$ cat src/rtl/mem_copy_master.sv
// mem_copy_master: DMA engine copying words over the PicoRV32 native memory bus
module mem_copy_master #(
  parameter int TIMEOUT = 256,
  parameter int LEN_W = 16
) (
  input  logic             clk,
  input  logic             resetn,
  input  logic             start,
  input  logic [31:0]      src_addr,
  input  logic [31:0]      dst_addr,
  input  logic [LEN_W-1:0] len_words,
  output logic             busy,
  output logic             done,
  output logic             err,
  output logic             mem_valid,
  output logic             mem_instr,
  input  logic             mem_ready,
  output logic [31:0]      mem_addr,
  output logic [31:0]      mem_wdata,
  output logic [3:0]       mem_wstrb,
  input  logic [31:0]      mem_rdata
);
  typedef enum logic [1:0] {IDLE, RD, WR, FIN} state_t;
  state_t state, state_n;
  logic [31:0] cur_src, cur_src_n, cur_dst, cur_dst_n, data_reg, data_n, wdog, wdog_n;
  logic [31:0] addr_n, wdata_n;
  logic [LEN_W-1:0] cnt, cnt_n;
  logic [3:0] wstrb_n;
  logic busy_n, done_n, err_n, valid_n, hs, stall, expire, bad;
  assign mem_instr = 1'b0;
  assign hs = mem_valid && mem_ready;
  assign stall = mem_valid && !mem_ready;
  assign expire = (TIMEOUT != 0) && stall && (wdog == 32'(TIMEOUT - 1));
  assign bad = |{src_addr[1:0], dst_addr[1:0]};
  // Outputs are computed here as next-values and registered below; a request is
  // raised only from a gap cycle, which yields the one-cycle low after each handshake.
  always_comb begin
    state_n = state;
    cur_src_n = cur_src;
    cur_dst_n = cur_dst;
    data_n = data_reg;
    cnt_n = cnt;
    busy_n = busy;
    done_n = 1'b0;
    err_n = err;
    valid_n = mem_valid;
    addr_n = mem_addr;
    wdata_n = mem_wdata;
    wstrb_n = mem_wstrb;
    wdog_n = stall ? wdog + 32'd1 : 32'd0;
    case (state)
      IDLE: if (start) begin
        cur_src_n = src_addr;
        cur_dst_n = dst_addr;
        cnt_n = len_words;
        err_n = bad;
        busy_n = 1'b1;
        if (bad || len_words == '0) state_n = FIN;
        else begin
          state_n = RD;
          valid_n = 1'b1;
          addr_n = src_addr;
          wstrb_n = 4'h0;
        end
      end
      RD: if (hs) begin
        data_n = mem_rdata;
        valid_n = 1'b0;
        state_n = WR;
      end else if (!mem_valid) begin
        valid_n = 1'b1;
        addr_n = cur_src;
        wstrb_n = 4'h0;
      end
      WR: if (hs) begin
        valid_n = 1'b0;
        cur_src_n = cur_src + 32'd4;
        cur_dst_n = cur_dst + 32'd4;
        cnt_n = cnt - 1'b1;
        state_n = (cnt == LEN_W'(1)) ? FIN : RD;
      end else if (!mem_valid) begin
        valid_n = 1'b1;
        addr_n = cur_dst;
        wdata_n = data_reg;
        wstrb_n = 4'hF;
      end
      FIN: begin
        busy_n = 1'b0;
        done_n = 1'b1;
        state_n = IDLE;
      end
    endcase
    if (expire) begin
      err_n = 1'b1;
      valid_n = 1'b0;
      state_n = FIN;
    end
  end
  always_ff @(posedge clk or negedge resetn)
    if (!resetn) begin
      state <= IDLE;
      cur_src <= '0;
      cur_dst <= '0;
      data_reg <= '0;
      cnt <= '0;
      wdog <= '0;
      busy <= 1'b0;
      done <= 1'b0;
      err <= 1'b0;
      mem_valid <= 1'b0;
      mem_addr <= '0;
      mem_wdata <= '0;
      mem_wstrb <= '0;
    end else begin
      state <= state_n;
      cur_src <= cur_src_n;
      cur_dst <= cur_dst_n;
      data_reg <= data_n;
      cnt <= cnt_n;
      wdog <= wdog_n;
      busy <= busy_n;
      done <= done_n;
      err <= err_n;
      mem_valid <= valid_n;
      mem_addr <= addr_n;
      mem_wdata <= wdata_n;
      mem_wstrb <= wstrb_n;
    end
endmodule

$ cat config.mk
export PLATFORM = asap7
export DESIGN_NAME = mem_copy_master
export DESIGN_NICKNAME = d
export VERILOG_FILES = /design/src/rtl/mem_copy_master.sv
export SDC_FILE = /design/constraint.sdc
export NUM_CORES = 1
export LEC_CHECK = 0
export BUFFER_PORTS_ARGS = -buffer_cell BUFx4_ASAP7_75t_R
export CAP_MARGIN = 20
export CORE_UTILIZATION = 30
export CORNER = TC
export DETAILED_ROUTE_END_ITERATION = 7
export GPL_TIMING_DRIVEN = 0
export PLACE_DENSITY_LB_ADDON = 0.2
export SLEW_MARGIN = 5
export SYNTH_ARGS = -nofsm -noshare
export SYNTH_HDL_FRONTEND = slang
export SYNTH_SLANG_ARGS = --single-unit
$ cat constraint.sdc
# times in ps, capacitances in fF
create_clock -name clk -period 370 [get_ports clk]
set_input_delay 74 -clock clk [delete_from_list [all_inputs] [get_ports clk]]
set_output_delay 74 -clock clk [all_outputs]
set_load 0.5 [all_outputs]
# Yosys cells after proc, flatten, opt, wreduce, memory -nomap -nowiden
# Cells that the tools add are included.
# Widths: inputs -> output; s select.
[totals] reg_bits=218 out_inout_bits=73 elab_cells=100
[classes] addsub=4 eq_ne=16 n_mux=42 n_bitwise=2 reduce_logical=23
[ops] operator="$mux 32" n=11
[ops] operator="$pmux 32 s2" n=2
[ops] operator="$pmux 32 s3" n=1
[ops] operator="$add 32x3->32 const B" n=2
[ops] operator="$add 32x1->32 const B" n=1
[ops] operator="$eq 32x8->1 const B" n=1
[ops] operator="$mux 16" n=2
[ops] operator="$pmux 16 s2" n=1
[ops] operator="$mux 4" n=6
[ops] operator="$eq 16x1->1 const B" n=1
[ops] operator="$logic_not 16->1" n=1
[ops] operator="$sub 16x1->16 const B" n=1
[ops] operator="$ne 2x2->1 const B" n=7
[ops] operator="$mux 2" n=6
[ops] operator="$ne 3x3->1 const B" n=4
[ops] operator="$pmux 4 s3" n=1
[ops] operator="$reduce_and 3->1" n=4
[ops] operator="$mux 1" n=9
[ops] operator="$pmux 2 s4" n=1
[ops] operator="$reduce_bool 2->1" n=4
[ops] operator="$reduce_and 7->1" n=1
[ops] operator="$reduce_and 2->1" n=3
[ops] operator="$reduce_bool 3->1" n=2
[ops] operator="$eq 2x2->1 const B" n=2
[ops] operator="other kinds (9)" n=13

# Longest topological paths before layout
[logic_depth] word_depth=6 depth_mapped=9 ltp_nobuf=5

# Worst setup path after synthesis
# OpenSTA, ideal clock, no wires.
[synth_path] path_type="register to register" startpoint="reg wdog[0]" endpoint="reg wdog[18]" arrival_time_ps=309.6 setup_slack_ps=41.6 path_stages_with_launch=7 n_path_buf=1 cell_sequence="DFFASRHQNx1 > OR4x2 > OR5x2 > OR3x1 > BUFx6f > XOR2x2 > AND2x2"
[synth_via] elab_chain_cells=2
[synth_rtl] element="from (decl)" line="25" source="logic [31:0] cur_src, cur_src_n, cur_dst, cur_dst_n, data_reg, data_n, wdog, wdog_n;"
[synth_rtl] element="from (signal assigned)" line="120" source="wdog <= wdog_n;"
[synth_rtl] element="$add 32x1->32" line="50" source="wdog_n = stall ? wdog + 32'd1 : 32'd0;"
[synth_rtl] element="$mux 32" line="50"
[synth_rtl] element="via wdog_n[18]" line="25"
# The timed path passes the listed nets, and every way through them passes these cells.
# A chain may end at the register's enable or synchronous reset.

# Final worst setup path
[layout_path] startpoint="reg state[0]" endpoint="reg cur_dst[16]"
[layout_via] elab_chain_cells=3 word_cells_on_any_way=7
[layout_rtl] element="from (decl)" line="24" source="state_t state, state_n;"
[layout_rtl] element="from (signal assigned)" line="115" source="state <= state_n;"
[layout_rtl] element="$eq 2x2->1 / $logic_not 2->1 (equally long branches)" line="51" source="case (state)"
[layout_rtl] element="$ne 2x2->1 (no line) / $reduce_bool 2->1 (equally long branches)"
[layout_rtl] element="$reduce_and 3->1 (no line)"
[layout_rtl] element="to (signal assigned)" line="117" source="cur_dst <= cur_dst_n;"
[layout_rtl] element="to (decl)" line="25"
# Parallel ways exist; a longest one is shown, timed or not.

==> results by stage <==
GRT:
- The via count of the first global-routing pass is ~14000.
- The global-route total usage across every layer is under 10%.
- The remaining global-route overflow is 0.
- The global-route wire length before repair is 8620 um.
- Entering global routing, the biggest net connects between 80 and 90 pins.

STA:
- The worst path in the final design needs a cycle of approximately 360 ps, including I/O delays and setup.
- After layout, the worst path uses a little under 100% of the clock period.
- The final count of pins violating max slew came to 0.
- Final hold analysis gives a worst-case slack of 9.03 ps.
- At the pin with the least slew margin, the transition time is 277 ps.
- In this run the tightest slew margin relative to its limit is 13.4%.
- Derived from the worst setup path, the maximum achievable clock frequency is 2770 MHz.
- Setup violations remaining at the end of the flow were counted as 0.
- The hold violation total from the final report was 0.
- Setup repair after global routing left no endpoint under its margin.
- For the final database, setup skew stands at just under 8 ps.

Yosys:
- The leading register cell type out of synthesis is DFFASRHQNx1_ASAP7_75t_R.
- The top cell type by area accounts for between 40% and 50% of the synthesized area.
- Of all flip-flops after synthesis, the portion carrying an async set or reset was 100%.
- Sequential elements use 43.5% of the synthesized area.
- The cell taking the most area after synthesis is DFFASRHQNx1_ASAP7_75t_R.
- Counting instances in the post-synthesis netlist gives the leading cell types as 215 x DFFASRHQNx1_ASAP7_75t_R, 114 x INVx1_ASAP7_75t_R, 102 x BUFx2_ASAP7_75t_R.
- The synthesized netlist occupies a cell area of between 150 and 200 um2.
- For this run, the number of Yosys warnings is 1.
- Yosys instantiated no cell more often than DFFASRHQNx1_ASAP7_75t_R.
- The count of mapped cells out of synthesis is around 1300.
- Yosys attributes the largest share of cell area to DFFASRHQNx1_ASAP7_75t_R 43%, AOI21x1_ASAP7_75t_R 4.7%, OA211x2_ASAP7_75t_R 4.7%, AO21x1_ASAP7_75t_R 4.3%, OR3x1_ASAP7_75t_R 4.2%.
- After synthesis, the netlist uses 40 different library cells.
- After synthesis, the mean cell area works out to about 0.14 um2.
- In this run, synthesis produced a sequential element count of 215.

Floorplanning:
- The die footprint is between 700 and 800 um2.
- For this configuration, the core starts out at a cell density of between 30% and 40%.
- The number of I/O pins is around 190.
- The placeable core region is approximately 620 um2.
- From bottom edge to top edge, the die measures about 27 um.
- The floorplan has 92 rows.
- Measured along the x axis, the die boundary spans about 27 um.

Pwr:
- Summed over all cells, the static leakage comes to 163 nW.
- The overall power after layout is approximately 0.0042 W.
- The areal power density over the cells is approximately 18000 nW/um2.
- Across the VDD grid, the largest voltage drop is 4.37 mV.

Cells and area:
- From synthesis to final layout, the design area changed by 21.8%.
- The total number of nets in the final design is 1868.
- The filler cells instantiated in the layout total 3121.
- The number of cells in the finished layout apart from fillers is between 1500 and 2000.
- The area taken by flip-flops and latches is 81.5 um2.
- The antenna cell count is 0.
- The multi-input combinational cells in the finished layout cover a total of ~92 um2.
- Cells with a size suffix above 1 make up 31.9% of the layout.

Placement:
- The global placement routability congestion is 0.587.
- The number of cells in the design after placement is 1918.
- Input and output buffers added on the ports amount to 187.
- The half-perimeter wire length after placement is approximately 4400 um.

Route:
- The routed design has between 5000 and 6000 um of wire.
- After the first detailed-routing iteration, the DRC count stood at ~400.
- The routed via count divided by cell count is 8.00.
- The mean routed wirelength per cell is 3.07 um.
- For this run, design rule violations remaining after detail routing come to 0.
- The total number of vias is between 15000 and 20000.
- The number of search-and-repair iterations in the first detailed-routing pass is 5.
- The detail route stage leaves a number of antenna-violating nets equal to 0.

CTS:
- Clock-pin slew was measured on the worst setup and hold paths at 18 ps.
- The clock tree from TritonCTS is built.
- The source-to-sink clock delay at the later pin of the worst-skew pair is 87 ps.
- Clock tree synthesis found a total of 215 sinks.
- The number of H-tree levels is 1.
- Buffers added to address setup during post-CTS repair amount to 0.
- The number of buffers between clock root and the deepest sink is 3.
- The clock root buffer is BUFx8_ASAP7_75t_R.
- The number of clock buffers added by TritonCTS is 15.

Worst setup path:
- Data on the critical path is required at its endpoint by 428 ps.
- The type of element capturing the critical path is a register.
- The category of the worst setup path launch point is a register.
- The data arrival time at the worst-slack endpoint is 420 ps.
- The worst-path maximum fanout is 10.
- The critical path is of the reg2reg type.

Outcome:
- The flow ran to the end, and the final reports show no timing, DRC or antenna violations.

Hold path:
- The min-delay analysis places its worst path in the category in2async.

Job:
- The tool flagged a number of max-cap violations equal to 0.
==> worst paths after layout <==
| check | start | endpoint | slack [ps] | cells after the start |
|---|---|---|---|---|
| min reg2reg | busy | busy | 56 | 1 |
| min | resetn | mem_addr[18] | 9 | 2 |
| max | state[0] | cur_dst[16] | 9 | 9 |
| max in group asynchronous | resetn | mem_wdata[6] | 129 | 4 |
| max reg2reg | state[0] | cur_dst[16] | 9 | 9 |
| min in group clk | mem_rdata[18] | data_reg[18] | 14 | 2 |
==> cells by family after synthesis <==
group | after synthesis | share of synthesized area (%)
xor gates and xnor gates | 6 | 0.513
and+or+nand+nor | 421 | 20.7
DFF | 215 | 43.5
buffers and inverters | 228 | 7.25
other | 2 | 0.0467
AOI/OAI and AO/OA | 459 | 28.1
==> metrics by stage <==
step	setup WS, ps	area (um2)	utilization [%]	setup TNS, ps
after floorplan	41.6	197	-	0
after global placement	-28.3	221	35.7	-851
after detailed placement	-29.4	222	35.9	-870
after CTS	1.14	228	36.8	0
after global routing	1.22	228	36.8	0
final	8.73	228	36.8	0
==> area by class of cell <==
class	count	share of cell area, %
Timing Repair Buffer	190	8.81
Buffer	113	3.77
Clock buffer	22	2.40
Sequential cell	215	35.7
Multi-Input combinational cell	886	40.4
Clock inverter	4	0.172
Inverter	115	2.22
Tie cell	216	4.14
Tap cell	184	2.35
==> metal layers <==
layer | GRT usage [%] | routed length, um | vias to the layer above | share of wire (%)
M6 | 0 | 0 | 2 | 0
M4 | 3.15 | 644 | 162 | 11
M3 | 19.5 | 2880 | 1057 | 48
M5 | 2.46 | 240 | 4 | 4.0
M1 | - | - | 5387 | -
M7 | 0 | 9 | - | 0.15
M2 | 21.5 | 2190 | 8941 | 37
==> critical path: stages, from the launching register on <==
cell	delay, ps
DFFASRHQNx1_ASAP7_75t_R	56
BUFx3_ASAP7_75t_R	30
INVx2_ASAP7_75t_R	24
OR4x1_ASAP7_75t_R	39
BUFx2_ASAP7_75t_R	34
AND2x2_ASAP7_75t_R	34
BUFx3_ASAP7_75t_R	29
BUFx2_ASAP7_75t_R	39
AO21x1_ASAP7_75t_R	30
AOI22x1_ASAP7_75t_R	15
==> power by group <==
| group | internal (W) | switching (W) |
|---|---|---|
| clock | 0.000313 | 0.000267 |
| combinational | 0.00103 | 0.00117 |
| sequential | 0.00110 | 0.000312 |
| total | 0.00244 | 0.00175 |
==> what timing repair did <==
| action | CTS | global route |
|---|---|---|
| endpoints found under the hold margin | 7 | 0 |
| resized for setup | 1 | 5 |
| hold buffers | 1 | 0 |
| endpoints found under the setup margin | 30 | 10 |
==> layout by cell type, fill, tap and decap left out, types with 11 or more instances in the layout <==
cell type                synthesis  routed
BUFx4_ASAP7_75t_R                0     186
BUFx2_ASAP7_75t_R              102     101
OA211x2_ASAP7_75t_R             76      76
AND2x2_ASAP7_75t_R              21      21
OAI21x1_ASAP7_75t_R             58      58
OA22x2_ASAP7_75t_R              40      40
AND4x1_ASAP7_75t_R              11      11
AOI22x1_ASAP7_75t_R             26      26
TIEHIx1_ASAP7_75t_R              1     215
NOR2x1_ASAP7_75t_R              48      48
INVx1_ASAP7_75t_R              114     113
OR4x1_ASAP7_75t_R               45      44
AOI21x1_ASAP7_75t_R             76      76
OR5x1_ASAP7_75t_R               14      14
AND3x1_ASAP7_75t_R              69      69
BUFx16f_ASAP7_75t_R              0      12
NAND2x1_ASAP7_75t_R             88      88
BUFx3_ASAP7_75t_R                8      12
OR2x2_ASAP7_75t_R               19      19
OR3x1_ASAP7_75t_R               89      89
AO21x1_ASAP7_75t_R              93      93
DFFASRHQNx1_ASAP7_75t_R        215     215
OA21x2_ASAP7_75t_R              60      60
Note: power is estimated with default switching activity, not from simulation.
